File: src/rtl/edf_irq_receiver.sv
// edf_irq_receiver: core-side endpoint of the EDF interrupt handshake with pending slot, nesting stack and latency statistic
module edf_irq_receiver #(
  parameter int NrIrqs = 4,
  parameter int MaxNest = 4,
  parameter int LatWidth = 16,
  localparam int IdWidth = $clog2(NrIrqs),
  localparam int DepthWidth = $clog2(MaxNest + 1)
) (
  input  logic                  clk_i,
  input  logic                  rst_ni,
  input  logic                  irq_valid_i,
  input  logic [IdWidth-1:0]    irq_id_i,
  output logic                  irq_ready_o,
  input  logic                  mie_i,
  output logic                  core_irq_o,
  output logic [IdWidth-1:0]    core_irq_id_o,
  input  logic                  core_ack_i,
  input  logic                  core_done_i,
  output logic [DepthWidth-1:0] depth_o,
  output logic [IdWidth-1:0]    active_id_o,
  output logic [LatWidth-1:0]   lat_max_o,
  input  logic                  lat_clr_i,
  output logic                  err_o
);
  logic                  r_pend;
  logic [IdWidth-1:0]    r_pend_id;
  logic [DepthWidth-1:0] r_depth;
  logic [IdWidth-1:0]    r_stack [MaxNest];
  logic [LatWidth-1:0]   r_lat_cnt;
  logic [LatWidth-1:0]   r_lat_max;
  logic                  r_err;
  logic                  w_full;
  logic                  w_cap;
  logic                  w_push;
  logic                  w_pop;
  logic [DepthWidth-1:0] w_wr_idx;
  logic [DepthWidth-1:0] w_depth_nxt;
  logic [LatWidth-1:0]   w_lat_upd;
  logic [IdWidth-1:0]    w_active;

  assign w_full      = r_depth >= DepthWidth'(MaxNest);
  assign irq_ready_o = rst_ni & mie_i & ~r_pend & ~w_full;
  assign w_cap       = irq_valid_i & irq_ready_o;
  assign w_push      = core_ack_i & r_pend;
  assign w_pop       = core_done_i & (r_depth != '0);
  // a same-cycle pop frees the top slot, so the push overwrites it
  assign w_wr_idx    = w_pop ? r_depth - 1'b1 : r_depth;
  assign w_depth_nxt = r_depth + DepthWidth'(w_push) - DepthWidth'(w_pop);
  // a clear coinciding with a claim keeps the fresh sample
  assign w_lat_upd   = (lat_clr_i || r_lat_cnt > r_lat_max) ? r_lat_cnt : r_lat_max;

  assign core_irq_o    = r_pend;
  assign core_irq_id_o = r_pend_id;
  assign depth_o       = r_depth;
  assign active_id_o   = w_active;
  assign lat_max_o     = r_lat_max;
  assign err_o         = r_err;

  // top-of-stack select, 0 when nothing is in service
  always_comb begin
    w_active = '0;
    for (int i = 0; i < MaxNest; i++)
      if (r_depth == DepthWidth'(i + 1)) w_active = r_stack[i];
  end

  // pending slot: filled by the controller handshake, emptied by the hart claim
  always_ff @(posedge clk_i or negedge rst_ni) begin
    if (!rst_ni) begin
      r_pend    <= 1'b0;
      r_pend_id <= '0;
    end else if (w_cap) begin
      r_pend    <= 1'b1;
      r_pend_id <= irq_id_i;
    end else if (w_push) begin
      r_pend    <= 1'b0;
    end
  end

  // saturating capture-to-claim counter and sticky maximum
  always_ff @(posedge clk_i or negedge rst_ni) begin
    if (!rst_ni) begin
      r_lat_cnt <= '0;
      r_lat_max <= '0;
    end else begin
      r_lat_cnt <= w_cap ? '0 : (r_pend && r_lat_cnt != '1) ? r_lat_cnt + 1'b1 : r_lat_cnt;
      r_lat_max <= w_push ? w_lat_upd : lat_clr_i ? '0 : r_lat_max;
    end
  end

  // in-service stack with depth count
  always_ff @(posedge clk_i or negedge rst_ni) begin
    if (!rst_ni) begin
      r_depth <= '0;
      for (int i = 0; i < MaxNest; i++) r_stack[i] <= '0;
    end else begin
      r_depth <= w_depth_nxt;
      for (int i = 0; i < MaxNest; i++)
        if (w_push && w_wr_idx == DepthWidth'(i)) r_stack[i] <= r_pend_id;
    end
  end

  // protocol violation pulse: claim with nothing pending or completion with nothing in service
  always_ff @(posedge clk_i or negedge rst_ni) begin
    if (!rst_ni) r_err <= 1'b0;
    else r_err <= (core_ack_i & ~r_pend) | (core_done_i & (r_depth == '0));
  end
endmodule

File: config.mk
export PLATFORM = asap7
export DESIGN_NAME = edf_irq_receiver
export DESIGN_NICKNAME = d
export VERILOG_FILES = /design/src/rtl/edf_irq_receiver.sv
export SDC_FILE = /design/constraint.sdc
export NUM_CORES = 1
export LEC_CHECK = 0
export BUFFER_PORTS_ARGS = -buffer_cell BUFx2_ASAP7_75t_R
export CAP_MARGIN = 20
export CORE_UTILIZATION = 28
export CORNER = BC
export CTS_CLUSTER_SIZE = 24
export DETAILED_ROUTE_END_ITERATION = 10
export GPL_ROUTABILITY_DRIVEN = 1
export PLACE_DENSITY = 0.46
export SKIP_CTS_REPAIR_TIMING = 1
export SLEW_MARGIN = 10
export SYNTH_ARGS = -nofsm -noshare
export SYNTH_HDL_FRONTEND = slang
export SYNTH_SLANG_ARGS = --single-unit
File: constraint.sdc
# times in ps, capacitances in fF
create_clock -name clk_i -period 530 [get_ports clk_i]
set_input_delay 159 -clock clk_i [delete_from_list [all_inputs] [get_ports clk_i]]
set_output_delay 159 -clock clk_i [all_outputs]
set_load 5 [all_outputs]
==> results of run 1 <==
-- cells by family (layout without fill, tap and decap cells) --
logic type	count (synthesis)	after routing	synth area share, %
adders and majority gates	3	3	1.13
other	1	47	0.106
and+or+nand+nor	98	98	21.8
DFF	47	47	43.0
AOI/OAI and AO/OA	64	64	18.1
buffers and inverters	57	88	6.87
xor gates and xnor gates	23	23	8.94
-- registers in the layout, summed over array words and instances, names as in the netlist --
name           flops
depth_o            3
lat_max_o         16
r_stack            8
r_lat_cnt         16
err_o              1
core_irq_o         1
core_irq_id_o      2
-- where the power goes --
part	leakage [nW]	internal [mW]	switching (mW)
clock	0.739	0.0379	0.0487
sequential	5.03	0.135	0.0384
combinational	18.7	0.107	0.112
-- final cells by class --
type	instances	area, um^2	share of cell area, %
inverters	45	1.97	4.05
clock buffers	6	0.744	1.53
well taps	88	2.57	5.28
repair buffers	35	2.57	5.28
clock inverters	2	0.175	0.360
tie cells	47	2.06	4.23
multi-input cells	188	20.7	42.6
flip-flops and latches	47	17.8	36.7
-- metal layers --
layer	part of all wire [%]	track usage, %	vias up
M2	43	13.4	1706
M4	5.1	1.29	27
M7	0	0	-
M3	48	10.9	109
M1	-	-	1108
M5	3.6	2.23	0
M6	0	0	0
-- synth_stat cells --
master and instances:
XNOR2x1 1, NOR2x1 19, OR3x1 14, MAJx2 2, XNOR2x2 17, OAI21x1 6, OR4x1 9, AOI22x1 6
OA211x2 4, NAND3x1 1, OR5x2 1, AND3x1 15, XOR2x2 5, OA21x2 13, AOI21x1 2, NAND2x1 18
AO211x2 1, AO22x1 2, AND2x2 11, OR4x2 2, AO221x1 3, AND2x4 1, FAx1 1, TIEHIx1 1
OAI22x1 2, AO32x1 17, DFFASRHQNx1 47, AND4x1 2, OR2x2 3, BUFx2 12, INVx1 45, OR5x1 2
AO21x1 8
-- how the worst max path moves through the flow --
stage / from / to / slack [ps] / depth (start not counted)
6_report: rst_ni / irq_ready_o / 140 / 3
5_1_grt: depth_o[1]$_DFF_PN0_ / active_id_o[0] / 135 / 5
4_1_cts: rst_ni / irq_ready_o / 140 / 3
3_5_place_dp: rst_ni / irq_ready_o / 140 / 3
3_3_place_gp: rst_ni / irq_ready_o / 140 / 3
2_1_floorplan: mie_i / irq_ready_o / 167 / 2
-- cells in the final DEF, fill, tap and decap left out, types with 11 or more instances in the layout --
master and n:
DFFASRHQNx1 47, TIEHIx1 47, INVx1 45, BUFx2 34, NOR2x1 19, NAND2x1 18
XNOR2x2 17, AO32x1 17, AND3x1 15, OR3x1 14, OA21x2 13, AND2x2 11
-- worst reg2reg max path: stages (launching register included) --
cell,delay (ps)
DFFASRHQNx1,59
OR5x1,52
OR4x2,45
OAI21x1,31
OR5x2,35
OR4x2,19
XNOR2x1,16
AND2x4,16
==> out/qor.yml, run 1 <==
min_period_over_period_pct: 73.6
stdcell_area_um2: 48.6
synthTopCellsByArea: "DFFASRHQNx1, XNOR2x2, AO32x1"
place_area_um2: 47.7
fp.coreArea_um2: 144
rows: 44
cts_root_buf: "BUFx4"
grt_use_total_pct: 5.66
p_leak_nw: 24.4
whs_ps: 47.9
fmax_mhz: 2560
r2r_cells: 7
detail_route.wl_per_cell_um: 1.94
worst_clock_skew_ps: 3.35
total_power_uw: 479
slew_viol_final: 0
status: "completed"
diodes: 0
end_kind: "primary output"
slew_headroom_pct: 63.2
routed_wl_um: 888
clock_path_buffers: 2
routed-wl-m3_um: 429
hold_depth: 2
die_h_um: 14.2
synth_area_leader_cell: "DFFASRHQNx1"
crit_top_cell: "BUFx2"
place_congestion: 0.508
rrSetupSlack_ps: 245
hold_viol: 0
fin_crit_ps: 390
first_global_vias: 2766
worstHoldPathType: "reg2reg"
wl_m2_um: 381
worstPathRequired_ps: 371
fin_tns_setup_ps: 0
critPathLaunchType: "primary input"
cp_max_fo: 5
setup_viol: 0
drive_above_1_share_pct: 27.8
p_per_area_nw_per_um2: 9860
cts_tree: "done"
layout.cells.non_filler: 458
firstDrtPassIters: 4
via_count: 2950
portBuffers: 34
numCtsBuffers: 5
synth.top_cell.area_share_pct: 43.0
hpwlAfterDp_um: 621
setup_ws_ps: 140
min_from: "core_irq_id_o[0]$_DFFE_PN0P_"
overflow: 0
crit_family: "buffers and inverters"
placed_cells: 450
arrival_ps: 231
yosysUniqueCellTypes: 33
ys_ff_latch: 47
nFillCells: 739
grt_pass1_wl_um: 1410
drc: 0
rsz0062_at_grt: "false"
reg2reg_to: "r_lat_cnt[11]$_DFFE_PN0P_"
first_iter_violations: 88
cap_violations: 0
seq_area_frac_synth_pct: 43.0
via_per_inst: 6.44
syn_area_um2: 41.4
rr_startpoint: "r_lat_cnt[2]$_DFFE_PN0P_"
drtAntennaViolNets: 0
clkSinkCount: 47
grt_max_degree: 48
clkLatencyLatePin_ps: 45
dp_slack_ps: 140
ys_warn_count: 1
die_w_um: 14.2
cts_max_level: 2
syn_inst: 293
path_cells: "BUFx2 > AND4x1 > BUFx2"
slowest_stage: "AND4x1"
wl_m4_um: 45
path_buf_inv: 2
critPathMaxStageDelay_ps: 34
critPathKind: "in2out"
finalCoreUtilization_pct: 33.8
path_clk_slew_ps: 21
initial_core_util_pct: 28.8
area_growth_pct: 17.4
hold_end: "r_stack[4]$_DFFE_PN0P_"
irDropWorstVdd_mv: 1.95
tightest_slew_ps: 118
ioPinCount: 35
avgSynthCellArea_um2: 0.141
die_area_um2: 201
nets: 379
(Power assumes the default switching activity.)
==> run 2: changes to the inputs <==
PLACE_DENSITY = 0.48   (was 0.46)
clock period = 340 ps   (was 530 ps; I/O delays follow)
==> run 2 against run 1 <==
Die area did not move. Register-to-register slack lost 180 ps. Setup slack lost 110 ps. Routed wire length decreased by 0.45%. Critical path depth up 2. Critical endpoint is now active_id_o[0]. Clock skew about the same. Sequential share of layout area rose by 0.055 points.
==> out/qor.yml, run 2 (synthesis results as in run 1) <==
status: "completed"  # unchanged
die_area_um2: 201  # unchanged
clock_path_buffers: 2  # unchanged
drtAntennaViolNets: 0  # unchanged
critPathKind: "reg2out"  # was in2out
cts_root_buf: "BUFx4"  # unchanged
worst_clock_skew_ps: 3.35  # about the same
die_h_um: 14.2  # unchanged
hpwlAfterDp_um: 634  # was 621 um
worstHoldPathType: "reg2reg"  # unchanged
p_leak_nw: 24.4  # about the same
cts_tree: "done"  # unchanged
portBuffers: 34  # unchanged
end_kind: "primary output"  # unchanged
path_clk_slew_ps: 21  # about the same
fin_crit_ps: 312
via_count: 2969  # was 2950
rows: 44  # unchanged
routed_wl_um: 884  # was 888 um
grt_max_degree: 48  # unchanged
total_power_uw: 728  # was 479 uW
arrival_ps: 210  # was 231 ps
first_global_vias: 2825  # was 2766
seqCellArea_um2: 17.8  # unchanged
first_iter_violations: 95  # was 88
area_growth_pct: 17.2  # was 17.4%
ioPinCount: 35  # unchanged
irDropWorstVdd_mv: 2.49  # was 1.95 mV
swShare_pct: 42.3  # was 41.5%
power_frac_seq_pct: 36.1  # was 36.2%
nets: 381  # was 379
cap_violations: 0  # unchanged
fin_tns_setup_ps: 0  # unchanged
grt_use_total_pct: 5.76  # was 5.66%
p_per_area_nw_per_um2: 15000  # was 9860 nW/um^2
die_w_um: 14.2  # unchanged
nFillCells: 705  # was 739
min_period_over_period_pct: 91.9
slew_viol_final: 0  # unchanged
final_cell_mix: "DFFASRHQNx1, TIEHIx1, INVx1"  # unchanged
clkLatencyLatePin_ps: 45  # about the same
initial_core_util_pct: 28.8  # unchanged
grt_pass1_wl_um: 1430  # was 1410 um
place_congestion: 0.501  # was 0.508
p_clk_share_pct: 15.2  # was 18.1%
hold_viol: 0  # unchanged
rsz0062_at_grt: "false"  # unchanged
layout.cells.non_filler: 459  # was 458
placed_cells: 452  # was 450
drc: 0  # unchanged
p_comb_share_pct: 48.7  # was 45.7%
detail_route.wl_per_cell_um: 1.93  # was 1.94 um
numCtsBuffers: 5  # unchanged
fmax_mhz: 3200
p_int_uw: 420  # was 280 uW
whs_ps: 45.5  # was 47.9 ps
tightest_slew_ps: 118  # about the same
cts_max_level: 2  # unchanged
stdcell_area_um2: 48.5  # was 48.6 um^2
multi_input_comb_area_um2: 20.7  # unchanged
clkSinkCount: 47  # unchanged
diodes: 0  # unchanged
overflow: 0  # unchanged
critPathLaunchType: "flip-flop"  # was primary input
fp.coreArea_um2: 144  # unchanged
drive_above_1_share_pct: 28.0  # was 27.8%
firstDrtPassIters: 2  # was 4
netSwitchingPower_uw: 308  # was 199 uW
place_area_um2: 47.9  # was 47.7 um^2
setup_viol: 0  # unchanged
slew_headroom_pct: 63.0  # was 63.2%
cp_max_fo: 9  # was 5
via_per_inst: 6.47  # was 6.44
worstPathRequired_ps: 238  # was 371 ps
[run 2: cell count changes in the layout (fill, tap and decap cells not counted)]
cell	delta
INVx3	+1
BUFx3	+2
INVx4	-1
BUFx12	-1
[run 2: final cells by class]
cell class,instances,area share [%]
Tap cell,88,5.29
Clock buffer,5,1.05
Inverter,45,4.06
Tie cell,47,4.24
Timing Repair Buffer,37,5.65
Multi-Input combinational cell,188,42.7
Sequential cell,47,36.7
Clock inverter,2,0.331
[run 2: final timing paths]
kind / from / end / slack, ps / depth (start not counted)
min reg2reg: core_irq_id_o[1]$_DFFE_PN0P_ / r_stack[5]$_DFFE_PN0P_ / 45 / 2
min in group asynchronous: rst_ni / lat_max_o[3]$_DFFE_PN0P_ / 88 / 2
min: core_irq_id_o[1]$_DFFE_PN0P_ / r_stack[5]$_DFFE_PN0P_ / 45 / 2
max reg2reg: r_lat_cnt[2]$_DFFE_PN0P_ / r_lat_cnt[11]$_DFFE_PN0P_ / 60 / 7
max in group asynchronous: rst_ni / lat_max_o[14]$_DFFE_PN0P_ / 223 / 2
max: depth_o[0]$_DFF_PN0_ / active_id_o[0] / 28 / 5
[run 2: worst max-delay path, stage by stage, from the launching register on]
cell	delay [ps]
DFFASRHQNx1	65
INVx1	27
OR3x1	26
AND3x1	13
OAI22x1	10
BUFx2	23
[run 2: power groups by stage]
stage               clock network (mW)  registers, mW  logic (mW)
floorplan                            0          0.254       0.308
global placement                     0          0.268       0.355
detailed placement                   0          0.268       0.356
CTS                              0.115          0.263       0.357
global route                     0.120          0.266       0.372
finish                           0.110          0.262       0.355
[run 2: through the flow]
stage | setup slack, ps | utilization [%]
2_1_floorplan | 81.6 | -
3_3_place_gp | 58.8 | 33.3
3_5_place_dp | 58.7 | 33.3
4_1_cts | 25.6 | 33.8
5_1_grt | 18.0 | 33.8
6_report | 27.7 | 33.8
[run 2: layer usage]
metal  GRT usage, %  share of wire [%]  routed length, um
M2             13.0                 41                363
M3             11.5                 50                440
M4             1.73                5.4                 48
M5             1.93                3.5                 31
M6                0                  0                  0
M7                0                  0                  0
==> run 3: changes to the inputs <==
ABC_AREA = 1   (was not set)
CORE_ASPECT_RATIO = 0.5   (was not set)
PLACE_DENSITY = 0.47   (was 0.48)
RECOVER_POWER = 25   (was not set)
==> run 3 against run 2 <==
Power is 62% higher. Routed wire length is 21% higher. Clock-buffer cell count stayed put. Global-route usage is 0.40 points lower. Die area is 26% higher. Synthesized cell count is 42% higher. Flip-flop and latch count stayed put. Sequential share of layout area is 6.9 points lower.
==> out/qor.yml, run 3 <==
fmax_mhz: 3210  # was 3200 MHz
slew_headroom_pct: 40.8  # was 63.0%
yosysUniqueCellTypes: 36  # was 33
avgSynthCellArea_um2: 0.129  # was 0.141 um^2
min_period_over_period_pct: 91.6  # was 91.9%
slowest_stage: "DFFASRHQNx1"  # unchanged
syn_area_um2: 53.4  # was 41.4 um^2
swShare_pct: 49.6  # was 42.3%
detail_route.wl_per_cell_um: 1.89  # was 1.93 um
ys_ff_latch: 47  # unchanged
cts_max_level: 2  # unchanged
grt_pass1_wl_um: 1710  # was 1430 um
synth_common_cells: "INVx1, NAND2x1, DFFASRHQNx1, NOR2x1, AND3x1"  # was DFFASRHQNx1, INVx1, NOR2x1
setup_viol: 0  # unchanged
die_h_um: 11.8  # was 14.2 um
clock_path_buffers: 2  # unchanged
irDropWorstVdd_mv: 3.55  # was 2.49 mV
final_cell_mix: "INVx1, NAND2x1, NOR2x1, DFFASRHQNx1, TIEHIx1"  # was DFFASRHQNx1, TIEHIx1, INVx1
place_congestion: 0.529  # was 0.501
synth.top_cell.area_share_pct: 33.4  # was 43.0%
via_count: 3433  # was 2969
layout_commonest_cell: "INVx1"
path_clk_slew_ps: 23  # was 21 ps
area_growth_pct: 12.0  # was 17.2%
grt_max_degree: 48  # unchanged
placed_cells: 557  # was 452
layout.cells.non_filler: 565  # was 459
initial_core_util_pct: 29.0  # was 28.8%
cts_tree: "done"  # unchanged
whs_ps: 46.1  # was 45.5 ps
status: "completed"  # unchanged
fin_tns_setup_ps: 0  # unchanged
first_global_vias: 3349  # was 2825
path_cells: "INVx1 > AND3x1 > AO32x1 > AO221x1 > BUFx2"  # was INVx1 > OR3x1 > AND3x1 > OAI22x1 > BUFx2
hold_viol: 0  # unchanged
overflow: 0  # unchanged
grtUsagem3_pct: 10.5  # was 11.5%
cap_violations: 0  # unchanged
rrSetupSlack_ps: 73  # was 60 ps
dp_slack_ps: 52.2  # was 58.7 ps
synth-async-reset-ratio_pct: 100  # unchanged
routed-wl-m3_um: 499  # was 440 um
slew_viol_final: 0  # unchanged
diodes: 0  # unchanged
rsz0062_at_grt: "false"  # unchanged
ys_warn_count: 1  # unchanged
via_per_inst: 6.08  # was 6.47
firstDrtPassIters: 2  # unchanged
seq_area_frac_synth_pct: 33.4  # was 43.0%
grt_use_total_pct: 5.37  # was 5.76%
place_area_um2: 59.0  # was 47.9 um^2
setup_ws_ps: 28.4  # was 27.7 ps
p_comb_share_pct: 59.0  # was 48.7%
grt_util_m2_pct: 13.1  # was 13.0%
syn_inst: 415  # was 293
path_buf_inv: 2  # unchanged
synthTopCellsByArea: "DFFASRHQNx1, NAND2x1, NOR2x1"  # was DFFASRHQNx1, XNOR2x2, AO32x1
clkSinkCount: 47  # unchanged
grtUsagem4_pct: 1.53  # was 1.73%
tightest_slew_ps: 189  # was 118 ps
stdcell_area_um2: 59.8  # was 48.5 um^2
p_int_uw: 593  # was 420 uW
drtAntennaViolNets: 0  # unchanged
cts_root_buf: "BUFx4"  # unchanged
ys.flop_type: "DFFASRHQNx1"  # unchanged
arrival_ps: 210  # about the same
routed_wl_um: 1070  # was 884 um
yosysMostFrequentCell: "INVx1"  # was DFFASRHQNx1
grt-busiest-layer: "M2"  # unchanged
worstHoldPathType: "reg2reg"  # unchanged
crit_family: "flip-flops"  # unchanged
end_kind: "primary output"  # unchanged
p_clk_share_pct: 10.7  # was 15.2%
numCtsBuffers: 5  # unchanged
die_w_um: 21.5  # was 14.2 um
p_leak_nw: 31.6  # was 24.4 nW
worst_clock_skew_ps: 3.86  # was 3.35 ps
hpwlAfterDp_um: 812  # was 634 um
clkLatencyLatePin_ps: 46  # was 45 ps
critPathKind: "reg2out"  # unchanged
drc: 0  # unchanged
portBuffers: 34  # unchanged
critPathMaxStageDelay_ps: 57  # was 65 ps
ioPinCount: 35  # unchanged
wl_m2_um: 476  # was 363 um
worstPathRequired_ps: 238  # about the same
p_per_area_nw_per_um2: 19700  # was 15000 nW/um^2
fp.coreArea_um2: 184  # was 144 um^2
fin_crit_ps: 312  # about the same
rows: 35  # was 44
cp_max_fo: 6  # was 9
netSwitchingPower_uw: 584  # was 308 uW
first_iter_violations: 37  # was 95
critPathLaunchType: "flip-flop"  # unchanged
nets: 504  # was 381
power_frac_seq_pct: 30.3  # was 36.1%
synth_area_leader_cell: "DFFASRHQNx1"  # unchanged
wl_m4_um: 64  # was 48 um
drive_above_1_share_pct: 25.7  # was 28.0%
die_area_um2: 253  # was 201 um^2
## run 3: cell count changes after synthesis, sizes merged, moves of 8 or more
cell	change
XOR2	+14
OA21	-8
AOI21	+12
AND3	+10
INV	+30
AO21	+10
XNOR2	-15
OAI21	+18
NOR2	+35
NAND2	+68
AO32	-14
OR3	-14
OR4	-11
## run 3: layout make-up
class,instances,area [um^2]
clock buffer,5,0.510
clock inverter,3,0.292
fill,940,124
inverter,75,3.53
multi-input combinational,277,30.4
sequential,47,17.8
tap,70,2.04
tie,47,2.06
timing repair buffer,41,3.13
## run 3: power by group through the flow
stage               logic, mW  registers, mW  clock network [mW]
floorplan               0.654          0.332                   0
detailed placement      0.699          0.363                   0
global placement        0.698          0.363                   0
finish                  0.694          0.357               0.125
global route            0.732          0.363               0.134
CTS                     0.701          0.358               0.128
## run 3: worst register-to-register path, delay by kind of cell, from the launching register on
kind | cells | stage delay [ps]
compound gates | 2 | 45
simple gates | 6 | 114
flops | 1 | 63
buf+inv | 1 | 32
## run 3: layer usage
metal / up-vias / share of wire [%]
M1: 1375 / -
M2: 1923 / 45
M3: 102 / 47
M4: 33 / 6.0
M5: 0 / 2.4
M6: 0 / 0
M7: - / 0
## run 3: cells by family (layout without fill, tap and decap cells)
kind of cell / count (synthesis) / after routing / synth area share [%]
buffers and inverters: 90 / 124 / 9.56
DFF: 47 / 47 / 33.4
and+or+nand+nor: 186 / 186 / 36.0
AOI/OAI and AO/OA: 68 / 68 / 14.0
other: 1 / 47 / 0.0819
adders and majority gates: 1 / 1 / 0.382
xor gates and xnor gates: 22 / 22 / 6.66
## run 3: final timing paths
kind / start / cells after the start / to
min in group asynchronous: rst_ni / 2 / lat_max_o[9]$_DFFE_PN0P_
worst max-delay path: depth_o[1]$_DFF_PN0_ / 5 / active_id_o[0]
worst min register to register: r_lat_cnt[7]$_DFFE_PN0P_ / 1 / r_lat_cnt[7]$_DFFE_PN0P_
worst max register to register: r_lat_cnt[3]$_DFFE_PN0P_ / 9 / r_lat_cnt[7]$_DFFE_PN0P_
worst min-delay path: r_lat_cnt[7]$_DFFE_PN0P_ / 1 / r_lat_cnt[7]$_DFFE_PN0P_
max in group asynchronous: rst_ni / 2 / depth_o[2]$_DFF_PN0_
## run 3: stage by stage
stage / util, % / power, mW
floorplan: - / 0.986
global placement: 32.0 / 1.06
detailed placement: 32.0 / 1.06
CTS: 32.5 / 1.19
global route: 32.5 / 1.23
finish: 32.5 / 1.18
